==> src/rtl/puf_response_collector.sv <==
// puf_response_collector
// Drives a ring-oscillator PUF with an LFSR-generated challenge sequence,
// captures one response per ready pulse, concatenates the responses into a
// key (first response in the MSBs) and accumulates their total Hamming weight.
// A per-wait timeout aborts the run if the PUF stops answering.
module puf_response_collector #(
    parameter int N_CHALL = 4,
    parameter int HW_W    = 6,
    parameter int TIMEOUT = 1024,
    parameter int TO_W    = 10
) (
    input  logic                   clk,
    input  logic                   rst,
    input  logic                   start,
    input  logic [7:0]             seed,
    input  logic                   puf_ready,
    input  logic [7:0]             puf_response,
    output logic                   puf_en,
    output logic [7:0]             puf_chall,
    output logic                   busy,
    output logic [8*N_CHALL-1:0]   key,
    output logic                   key_valid,
    output logic [HW_W-1:0]        hw_total,
    output logic                   timeout_err
);

    localparam int KW   = 8 * N_CHALL;
    localparam int RC_W = $clog2(N_CHALL + 1);

    typedef enum logic [2:0] {
        S_IDLE     = 3'd0,
        S_ISSUE    = 3'd1,
        S_WAIT_RDY = 3'd2,
        S_WAIT_LOW = 3'd3,
        S_DONE     = 3'd4,
        S_ERROR    = 3'd5
    } state_t;

    // Number of set bits in one 8-bit response.
    function automatic logic [3:0] popcount8(input logic [7:0] v);
        logic [3:0] s;
        s = 4'd0;
        for (int i = 0; i < 8; i++) begin
            s = s + {3'd0, v[i]};
        end
        return s;
    endfunction

    state_t            r_state;
    logic [7:0]        r_chall;
    logic [RC_W-1:0]   r_round;
    logic [TO_W-1:0]   r_to_cnt;
    logic              r_puf_en;
    logic [7:0]        r_puf_chall;
    logic              r_busy;
    logic [KW-1:0]     r_key;
    logic              r_key_valid;
    logic [HW_W-1:0]   r_hw_total;
    logic              r_timeout_err;

    logic [KW-1:0]     w_key_next;
    logic [7:0]        w_chall_next;
    logic [3:0]        w_resp_weight;
    logic              w_to_expired;
    logic              w_last_round;

    // Next-value datapath: key shift-in, LFSR step, response weight, timeout and last-round flags.
    always_comb begin
        w_key_next      = r_key << 8;
        w_key_next[7:0] = puf_response;
        w_chall_next    = {r_chall[6:0], r_chall[7] ^ r_chall[5] ^ r_chall[4] ^ r_chall[3]};
        w_resp_weight   = popcount8(puf_response);
        w_to_expired    = (r_to_cnt == TO_W'(TIMEOUT - 1));
        w_last_round    = (r_round == RC_W'(N_CHALL));
    end

    // Run-control FSM with all outputs registered; reset has priority over everything.
    always_ff @(posedge clk) begin
        if (!rst) begin
            r_state       <= S_IDLE;
            r_chall       <= 8'h00;
            r_round       <= '0;
            r_to_cnt      <= '0;
            r_puf_en      <= 1'b0;
            r_puf_chall   <= 8'h00;
            r_busy        <= 1'b0;
            r_key         <= '0;
            r_key_valid   <= 1'b0;
            r_hw_total    <= '0;
            r_timeout_err <= 1'b0;
        end else begin
            case (r_state)
                S_IDLE, S_DONE, S_ERROR: begin
                    if (start) begin
                        r_key         <= '0;
                        r_hw_total    <= '0;
                        r_key_valid   <= 1'b0;
                        r_timeout_err <= 1'b0;
                        r_round       <= '0;
                        r_chall       <= (seed == 8'h00) ? 8'h01 : seed;
                        r_busy        <= 1'b1;
                        r_state       <= S_ISSUE;
                    end else begin
                        r_state <= r_state;
                    end
                end
                S_ISSUE: begin
                    r_puf_chall <= r_chall;
                    r_puf_en    <= 1'b1;
                    r_to_cnt    <= '0;
                    r_state     <= S_WAIT_RDY;
                end
                S_WAIT_RDY: begin
                    if (puf_ready) begin
                        r_key      <= w_key_next;
                        r_hw_total <= r_hw_total + HW_W'(w_resp_weight);
                        r_round    <= r_round + RC_W'(1);
                        r_to_cnt   <= '0;
                        r_state    <= S_WAIT_LOW;
                    end else if (w_to_expired) begin
                        r_timeout_err <= 1'b1;
                        r_busy        <= 1'b0;
                        r_puf_en      <= 1'b0;
                        r_key_valid   <= 1'b0;
                        r_to_cnt      <= '0;
                        r_state       <= S_ERROR;
                    end else begin
                        r_to_cnt <= r_to_cnt + TO_W'(1);
                    end
                end
                S_WAIT_LOW: begin
                    if (!puf_ready) begin
                        r_to_cnt <= '0;
                        if (w_last_round) begin
                            r_key_valid <= 1'b1;
                            r_busy      <= 1'b0;
                            r_puf_en    <= 1'b0;
                            r_state     <= S_DONE;
                        end else begin
                            r_chall <= w_chall_next;
                            r_state <= S_ISSUE;
                        end
                    end else if (w_to_expired) begin
                        r_timeout_err <= 1'b1;
                        r_busy        <= 1'b0;
                        r_puf_en      <= 1'b0;
                        r_key_valid   <= 1'b0;
                        r_to_cnt      <= '0;
                        r_state       <= S_ERROR;
                    end else begin
                        r_to_cnt <= r_to_cnt + TO_W'(1);
                    end
                end
                default: begin
                    r_state <= S_IDLE;
                end
            endcase
        end
    end

    assign puf_en      = r_puf_en;
    assign puf_chall   = r_puf_chall;
    assign busy        = r_busy;
    assign key         = r_key;
    assign key_valid   = r_key_valid;
    assign hw_total    = r_hw_total;
    assign timeout_err = r_timeout_err;

endmodule

==> config.mk <==
export PLATFORM = asap7
export DESIGN_NAME = puf_response_collector
export DESIGN_NICKNAME = d
export VERILOG_FILES = /design/src/rtl/puf_response_collector.sv
export SDC_FILE = /design/constraint.sdc
export NUM_CORES = 1
export LEC_CHECK = 0
export BUFFER_PORTS_ARGS = -buffer_cell BUFx2_ASAP7_75t_R
export CAP_MARGIN = 30
export CELL_PAD_IN_SITES_DETAIL_PLACEMENT = 1
export CELL_PAD_IN_SITES_GLOBAL_PLACEMENT = 1
export CORE_UTILIZATION = 40
export CORNER = WC
export DETAILED_ROUTE_END_ITERATION = 8
export GPL_TIMING_DRIVEN = 1
export PLACE_DENSITY_LB_ADDON = 0.1
export SKIP_LAST_GASP = 1
export SLEW_MARGIN = 15
export SYNTH_ARGS = -nofsm -noshare
export SYNTH_HDL_FRONTEND = slang
export SYNTH_SLANG_ARGS = --single-unit
==> constraint.sdc <==
# times in ps, capacitances in fF
create_clock -name clk -period 790 [get_ports clk]
set_input_delay 79 -clock clk [delete_from_list [all_inputs] [get_ports clk]]
set_output_delay 79 -clock clk [all_outputs]
set_load 0.5 [all_outputs]
==> qor.txt, run 1 <==
Pwr per Cell Area = 3380 nW/um2
CP endpoint = hw_total[3]
required time worst endpoint = 877 ps
syn_area_per_cell = 0.120 um2
post-synthesis cell count = 485
CTS clk-pin slew, worst paths = 35 ps
Diodes inserted = 0
Post-DRT Antenna Nets = 0
Worst-Skew Late Latency = 94 ps
die width = 14.1 um
Post-CTS Resized = 0
M2 WL = 488 um
Detail Placement HPWL = 801 um
DRC = 0
die area = 197 um2
die height = 14.1 um
flops & latches, synth = 74
Layout area overhead = 10.7%
M4 routed WL = 65 um
DR vias/cell = 6.62
global-route wire length before repair = 1870 um
drt pass-1 iters = 4
core area = 142 um2
crit-path max FO = 5
Max clock buf depth = 2
Slew headroom = 22.6%
CP startpoint = puf_response[3]
max-cap violations = 0
IO buf count = 69
Final nets = 549
Starting Density = 40.8%
WP data arrival = 834 ps
Clock Sinks = 74
clk_skew = 6.31 ps
period utilization = 94.6%
synth unique cells = 32
number of buffers created by CTS = 9
Lkg Pwr = 0.845 uW
vias in the first global route = 3986
Root Buffer = BUFx4
Fin. Hold Viols = 0
Finished Cell Area = 64.3 um2
CTS H-tree depth = 3
total global routing overflow = 0
Max Fclk = 1340 MHz
Yosys Warn Count = 1
post-synthesis sequential area ratio = 37.1%
drt initial violations = 83
syn nets = 510
Finished Core Util = 45.1%
Worst Setup End Kind = register
gr usage total = 7.38%
kind of critical path = in -> reg
Setup Viol. Count Final = 0
WL final = 1150 um
vias = 4082
share of cells above drive strength 1 = 36.1%
worst min path class = in -> reg
largest net degree at the start of global routing = 39
Routability Congestion = 0.515
Startpoint Class = input pin
# Post-CTS Setup Buffers = 0
FF-to-FF setup slack = 106 ps
status = complete, no violations
M3 wire len = 542 um
Least-Margin Pin Slew = 248 ps
drt wl/cell = 1.87 um
dpl cell area = 62.0 um2
Max VDD drop = 0.816 mV
Pwr Total = 217 uW
RR Startpoint = hw_total[0]
reg2reg path depth = 12
CTS tree = done
RSZ-0062 raised after global routing = no
ys flop type = DFFHQNx1
Final Max Tran Viols = 0
Ports = 70
Async S/R FF share, synth = 0%
reg-to-reg endpoint = hw_total[3]
Cell Area, Synth = 58.1 um2
Post-CTS Hold Buffers = 0
row count = 44
minimum clock period = 747 ps
Yosys cell counts (4+ instances only):
library cell	n	area share, %
AOI21x1	10	2.0
AND2x2	31	4.7
AO21x1	35	5.3
OAI21x1	7	1.4
FAx1	5	1.8
DFFHQNx1	74	37
OR3x1	20	3.0
OA211x2	27	5.4
OR4x1	13	2.3
OA21x2	15	2.6
BUFx2	39	4.9
AND3x1	39	5.9
XNOR2x2	9	2.5
INVx1	80	6.0
BUFx6f	6	1.5
XOR2x2	4	1.1
NAND2x1	36	5.4
NOR2x1	12	1.8
logic make-up (layout without fill, tap and decap cells):
family          after synthesis  after routing  share of synthesized area (%)
fa+ha+maj                     6              6                           1.98
xor+xnor                     13             13                           3.59
buf+inv                     131            175                           13.8
flops                        74             74                           37.1
compound gates              101            101                           18.5
simple gates                160            160                           25.0
how the worst min path moves through the flow:
stage	to	cells past startpoint	from	slack, ps
floorplan	timeout_err	1	timeout_err	76
global placement	timeout_err	1	timeout_err	79
detailed placement	timeout_err	1	timeout_err	80
CTS	key[5]	3	puf_response[5]	24
global route	key[2]	3	puf_response[2]	21
finish	key[5]	3	puf_response[5]	27
worst max-delay path, cell delays in order:
cell,delay (ps)
BUFx2,38
INVx11,14
FAx1,125
FAx1,88
INVx1,29
FAx1,78
INVx1,31
FAx1,52
BUFx3,48
NAND2x1,18
AO32x1,50
OR4x1,81
OA211x2,62
OA31x2,38
layout make-up:
cell class,count,area [um2]
clock inverter,2,0.146
clock buffer,14,1.95
tap,88,2.57
multi-input combinational,280,28.5
fill,965,78.1
inverter,80,3.72
sequential,74,21.6
timing repair buffer,79,5.82
sequential cells by signal, summed over array words and instances (netlist names), 3 cells and up:
name,count
hw_total,6
key,32
puf_chall,8
r_chall,8
r_round,3
r_state,3
r_to_cnt,10
report_power, final:
| group | internal, uW | switching, uW |
|---|---|---|
| clock network | 37.8 | 31.0 |
| logic | 22.9 | 25.6 |
| registers | 94.9 | 4.42 |
| total | 156 | 61.0 |
stage by stage:
stage	std cells	setup slack [ps]	hold WS [ps]	setup TNS, ps
floorplan	485	-40.0	76.4	-78.6
global placement	599	-54.4	79.3	-173
detailed placement	599	-82.0	80.2	-274
CTS	615	16.7	23.5	0
global route	617	26.3	20.8	0
finish	617	42.9	27.3	0
layer usage:
layer	global-route usage, %	up-vias	share of wire, %
M1	-	1635	-
M2	16.7	2223	42
M3	14.2	166	47
M4	2.39	58	5.6
M5	2.91	0	4.8
M6	0	0	0
M7	0	-	0
cells in the final DEF (no fill, tap or decap), types with 5 or more instances in the layout:
cell	n
DFFHQNx1	74
NOR2x1	12
OR4x1	13
AND2x2	31
FAx1	5
BUFx2	76
OAI21x1	7
OR3x1	20
OA21x2	15
NAND2x1	36
INVx1	77
AO21x1	34
OA211x2	27
AOI21x1	10
BUFx4	9
AND3x1	39
XNOR2x2	9
(Power assumes the default switching activity.)
==> run 2: changes to the inputs <==
- CORE_MARGIN: default -> 2.5
- MAX_ROUTING_LAYER: default -> M5
==> run 2 against run 1 <==
Against the previous run: largest power group unchanged; cell area is 1.5% lower; largest cell class unchanged; combinational power barely moved; routed wire length is 8.4% higher; global-route usage decreased by 0.57 points.
==> qor.txt, run 2 (synthesized netlist as in run 1, its figures left out) <==
Clk pwr share = 25.1% (-6.5 points)
RR Startpoint = hw_total[0]
clk_skew = 5.58 ps (-0.734 ps)
die width = 17.1 um (+21%)
reg2reg path depth = 12 (unchanged)
die area = 291 um2 (+47%)
CTS tree = done
Slew headroom = 23.6% (+0.98 points)
FILL cells = 959 (-0.62%)
commonest non-fill, non-tap cells in the layout = INVx1 (77), BUFx2 (77), DFFHQNx1 (74), AND3x1 (39), NAND2x1 (36)
vias = 3999 (-2.0%)
Max clock buf depth = 2 (unchanged)
Least-Margin Pin Slew = 244 ps (-3.15 ps)
crit-path max FO = 5 (unchanged)
DR vias/cell = 6.55 (-1.1%)
placed cell count = 596 (-0.50%)
drt pass-1 iters = 4 (unchanged)
Clock Sinks = 74 (unchanged)
Flop pwr share = 50.2% (+4.4 points)
status = complete, no violations
WL final = 1250 um (+8.4%)
reg-to-reg endpoint = hw_total[3]
FF/Latch Area = 21.6 um2 (unchanged)
Startpoint Class = input pin
WP data arrival = 831 ps (-3 ps)
area of the multi-input gates = 28.5 um2 (unchanged)
CP max-delay cell = FAx1
Detail Placement HPWL = 914 um (+14%)
IO buf count = 69 (unchanged)
Lkg Pwr = 0.824 uW (-2.4%)
Worst Setup End Kind = register
minimum clock period = 744 ps (-2.97 ps)
row count = 43 (-2.3%)
Most common cell on crit path = FAx1
share of cells above drive strength 1 = 35.6% (-0.49 points)
crit path cell chain = BUFx2, INVx11, FAx1, FAx1, INVx1, FAx1, INVx1, FAx1, BUFx3, NAND2x1, AO32x1, OR4x1, OA211x2, OA31x2
FF-to-FF setup slack = 108 ps (+2 ps)
Final Max Tran Viols = 0 (unchanged)
RSZ-0062 raised after global routing = no
Internal = 139 uW (-10%)
Max Fclk = 1340 MHz (+0.40%)
Final nets = 548 (-0.18%)
Setup Viol. Count Final = 0 (unchanged)
CP bufs+invs = 5 (unchanged)
CTS H-tree depth = 3 (unchanged)
period utilization = 94.2% (-0.38 points)
Starting Density = 41.7% (+0.95 points)
Routability Congestion = 0.563 (+9.3%)
Sw Share = 29.3% (+1.2 points)
total global routing overflow = 0 (unchanged)
Post-DRT Antenna Nets = 0 (unchanged)
Fin. Hold Viols = 0 (unchanged)
max-cap violations = 0 (unchanged)
sw power = 58.1 uW (-4.8%)
CP startpoint = puf_response[3]
global-route wire length before repair = 1930 um (+3.4%)
delay-heaviest family, CP = adder cells
Max VDD drop = 0.909 mV (+11%)
drt wl/cell = 2.04 um (+9.5%)
gr usage total = 6.81% (-0.57 points)
CP endpoint = hw_total[3]
Pwr per Cell Area = 3130 nW/um2 (-7.4%)
Ports = 70 (unchanged)
Diodes inserted = 0 (unchanged)
vias in the first global route = 3805 (-4.5%)
Root Buffer = BUFx4
required time worst endpoint = 876 ps (about the same)
kind of critical path = in -> reg
Layout area overhead = 9.06%
Worst-Skew Late Latency = 92 ps (about the same)
die height = 17.1 um (+21%)
CTS clk-pin slew, worst paths = 33 ps (-2 ps)
WP depth = 14 (unchanged)
core area = 139 um2 (-2.3%)
worst stage delay on the critical path = 121 ps (-4 ps)
worst min path class = in -> reg
max reg flops = 32 (unchanged)
DRC = 0 (unchanged)
Post-CTS Resized = 0 (unchanged)
Finished Core Util = 45.5% (+0.37 points)
Non-Filler Instances = 611 (-0.97%)
largest net degree at the start of global routing = 40 (+2.6%)
number of buffers created by CTS = 9 (unchanged)
hold path start = puf_response[5]
Combinational Power Share = 24.7% (+2.1 points)
drt initial violations = 122 (+47%)
[run 2: cell count changes in the layout (fill, tap and decap cells not counted), sizes merged]
cell,delta
BUF,-2
INV,-2
[run 2: cell type report]
class | count | share of cell area, %
clock buffers | 13 | 2.05
inverters | 80 | 5.87
multi-input cells | 280 | 45.0
flip-flops and latches | 74 | 34.1
well taps | 86 | 3.96
repair buffers | 78 | 9.04
[run 2: worst min path at each step]
stage | cells after the start | slack (ps) | endpoint
6_report | 3 | 28 | key[5]
2_1_floorplan | 1 | 76 | timeout_err
4_1_cts | 3 | 25 | key[5]
3_3_place_gp | 1 | 79 | timeout_err
5_1_grt | 3 | 22 | key[5]
3_5_place_dp | 1 | 81 | timeout_err
[run 2: what timing repair did]
item / 4_1_cts / 5_1_grt
setup endpoints to repair: 0 / 3
setup buffers: 0 / 2
hold buffers: 0 / 0
[run 2: power groups by stage]
| stage | combinational (uW) | clock, uW | sequential, uW |
|---|---|---|---|
| floorplan | 48.0 | 0 | 101 |
| global placement | 48.9 | 0 | 103 |
| detailed placement | 49.1 | 0 | 103 |
| finish | 49.1 | 49.7 | 99.6 |
| global route | 52.1 | 53.8 | 99.8 |
| CTS | 49.3 | 50.7 | 99.6 |
[run 2: metal layers]
layer	GRT usage (%)	routed length, um
M6	-	0
M3	9.87	569
M7	-	0
M5	2.59	81
M4	2.01	77
M2	11.1	519
[run 2: worst register-to-register path, delay by kind of cell (launching register included)]
family	cells	stage delay (ps)
adders and majority gates	3	214
AOI/OAI and AO/OA	3	148
buffers and inverters	4	135
and+or+nand+nor	2	98
DFF	1	84
[run 2: per-stage QoR]
stage	cell area, um2	worst slack (ps)	setup TNS [ps]	power [uW]	hold slack, ps
after floorplan	58.3	-40.0	-78.6	149	76.4
after global placement	61.9	-55.6	-179	152	79.2
after detailed placement	61.9	-81.9	-284	152	81.1
after CTS	63.2	17.2	0	200	25.4
after global routing	63.4	12.6	0	206	22.4
final	63.4	45.8	0	198	28.2
==> run 3: changes to the inputs <==
- HOLD_SLACK_MARGIN: default -> 12.0
- PLACE_DENSITY: default -> 0.74
- PLACE_DENSITY_LB_ADDON: 0.1 -> default
- TNS_END_PERCENT: default -> 100
==> run 3 against run 2 <==
Against the previous run: sequential power barely moved; register-to-register slack improved by 15 ps; first-iteration DRC count rose by 9.8%.
==> qor.txt, run 3 (synthesized netlist as in run 1, its figures left out) <==
Worst-Skew Late Latency = 94 ps (about the same)
post-route setup slack = 63.0 ps (+17.2 ps)
# Post-CTS Setup Buffers = 0 (unchanged)
crit path cell chain = BUFx2, INVx11, FAx1, FAx1, INVx1, FAx1, INVx1, FAx1, BUFx3, NAND2x1, AO32x1, OR4x1, OA211x2, OA31x2
drt wl/cell = 1.99 um (-2.4%)
WP data arrival = 814 ps (-16 ps)
max reg flops = 32 (unchanged)
Internal = 152 uW (+8.8%)
Setup Viol. Count Final = 0 (unchanged)
Max VDD drop = 1.09 mV (+20%)
Worst Setup End Kind = register
global-route wire length before repair = 1960 um (+1.4%)
Most common cell on crit path = FAx1
CTS H-tree depth = 3 (unchanged)
max-cap violations = 0 (unchanged)
drt initial violations = 134 (+9.8%)
crit-path max FO = 5 (unchanged)
minimum clock period = 727 ps (-17.2 ps)
share of cells above drive strength 1 = 36.1% (+0.49 points)
Least-Margin Pin Slew = 249 ps (+4.80 ps)
Max Fclk = 1380 MHz (+2.4%)
M4 routed WL = 83 um (+7.8%)
Lkg Pwr = 0.844 uW (+2.4%)
Root Buffer = BUFx4
Max clock buf depth = 2 (unchanged)
CTS tree = done
largest net degree at the start of global routing = 39 (-2.5%)
total global routing overflow = 0 (unchanged)
Sw Share = 29.1% (-0.16 points)
gr usage total = 6.83% (+0.020 points)
CP max-delay cell = FAx1
Diodes inserted = 0 (unchanged)
DR vias/cell = 6.50 (-0.63%)
Starting Density = 41.7% (unchanged)
Post-CTS Resized = 0 (unchanged)
delay-heaviest family, CP = adder cells
IO buf count = 69 (unchanged)
Combinational Power Share = 22.7% (-2.0 points)
Post-DRT Antenna Nets = 0 (unchanged)
required time worst endpoint = 877 ps (about the same)
M3 wire len = 590 um (+3.7%)
Clock Sinks = 74 (unchanged)
die height = 17.1 um (unchanged)
worst stage delay on the critical path = 120 ps (about the same)
worst hold margin = 25.8 ps (-2.46 ps)
core area = 139 um2 (unchanged)
Final Max Tran Viols = 0 (unchanged)
Ports = 70 (unchanged)
sw power = 62.7 uW (+7.9%)
clk_skew = 6.84 ps (+1.27 ps)
Clk pwr share = 31.2% (+6.1 points)
commonest non-fill, non-tap cell in the layout = INVx1
Flop pwr share = 46.1% (-4.1 points)
worst slack at placement = -81.8 ps (+0.101 ps)
drt pass-1 iters = 3 (-1)
worst min path class = in -> reg
Startpoint Class = input pin
status = complete, no violations
Pwr per Cell Area = 3350 nW/um2 (+7.1%)
Layout area overhead = 10.5%
RSZ-0062 raised after global routing = no
Detail Placement HPWL = 905 um (-0.94%)
row count = 43 (unchanged)
dpl cell area = 62.1 um2 (+0.26%)
Final nets = 549 (+0.18%)
CTS clk-pin slew, worst paths = 37 ps (+5 ps)
period utilization = 92.0% (-2.2 points)
vias = 4000 (+0.025%)
Post-CTS Hold Buffers = 0 (unchanged)
M2 WL = 474 um (-8.7%)
CP bufs+invs = 5 (unchanged)
Slew headroom = 22.1% (-1.5 points)
WL final = 1230 um (-1.8%)
DRC = 0 (unchanged)
die area = 291 um2 (unchanged)
vias in the first global route = 3952 (+3.9%)
die width = 17.1 um (unchanged)
Fin. Hold Viols = 0 (unchanged)
commonest non-fill, non-tap cells in the layout = INVx1 (77), DFFHQNx1 (74), BUFx2 (74), AND3x1 (39), NAND2x1 (36)
Finished Cell Area = 64.2 um2 (+1.3%)
number of buffers created by CTS = 9 (unchanged)
kind of critical path = in -> reg
Routability Congestion = 0.545 (-3.3%)
==> run 3: cell types whose count changed in the layout (fill, tap and decap cells not counted) <==
cell    previous run  this run
BUFx24             0         1
INVx3              1         3
BUFx10             0         1
BUFx4f             2         1
BUFx2             77        74
INVx5              0         2
BUFx3              3         5
==> run 3: layer usage <==
layer  up-vias  track usage [%]  part of all wire (%)
M6           0                -                     0
M5           0             2.32                   6.3
M1        1635                -                     -
M3         143             10.2                    48
M4          64             2.19                   6.8
M7           -                -                     0
M2        2158             10.8                    39
==> run 3: power groups by stage <==
| stage | Sequential, uW | Combinational, uW | Clock (uW) |
|---|---|---|---|
| 2_1_floorplan | 101 | 48.0 | 0 |
| 3_3_place_gp | 103 | 48.7 | 0 |
| 3_5_place_dp | 103 | 49.1 | 0 |
| 4_1_cts | 99.3 | 49.4 | 68.4 |
| 5_1_grt | 99.6 | 52.1 | 70.9 |
| 6_report | 99.3 | 48.8 | 67.1 |
==> run 3: final timing paths <==
kind | to | depth (start not counted) | startpoint | slack (ps)
hold reg to reg | timeout_err | 1 | timeout_err | 81
setup / recovery | hw_total[3] | 14 | puf_response[3] | 63
setup reg to reg | hw_total[3] | 12 | hw_total[0] | 123
hold / removal | key[2] | 3 | puf_response[2] | 26
==> run 3: per-stage QoR <==
step | util, % | instances | power (uW) | TNS [ps]
after global routing | 46.1 | 615 | 223 | 0
after floorplan | - | 485 | 149 | -78.6
final | 46.1 | 615 | 215 | 0
after global placement | 44.6 | 598 | 152 | -168
after detailed placement | 44.6 | 598 | 152 | -278
after CTS | 46.1 | 614 | 217 | 0
==> run 3: area by class of cell <==
| cell class | count | area, um2 |
|---|---|---|
| tap | 86 | 2.51 |
| clock inverter | 4 | 0.350 |
| fill | 946 | 75.0 |
| timing repair buffer | 79 | 5.83 |
| inverter | 80 | 3.72 |
| multi-input combinational | 280 | 28.5 |
| sequential | 74 | 21.6 |
| clock buffer | 12 | 1.68 |
==> run 3: worst register-to-register path, delay by kind of cell (launching register included) <==
family,cells,stage delay (ps)
buffers and inverters,4,133
and+or+nand+nor,2,98
AOI/OAI and AO/OA,3,147
adders and majority gates,3,198
DFF,1,85
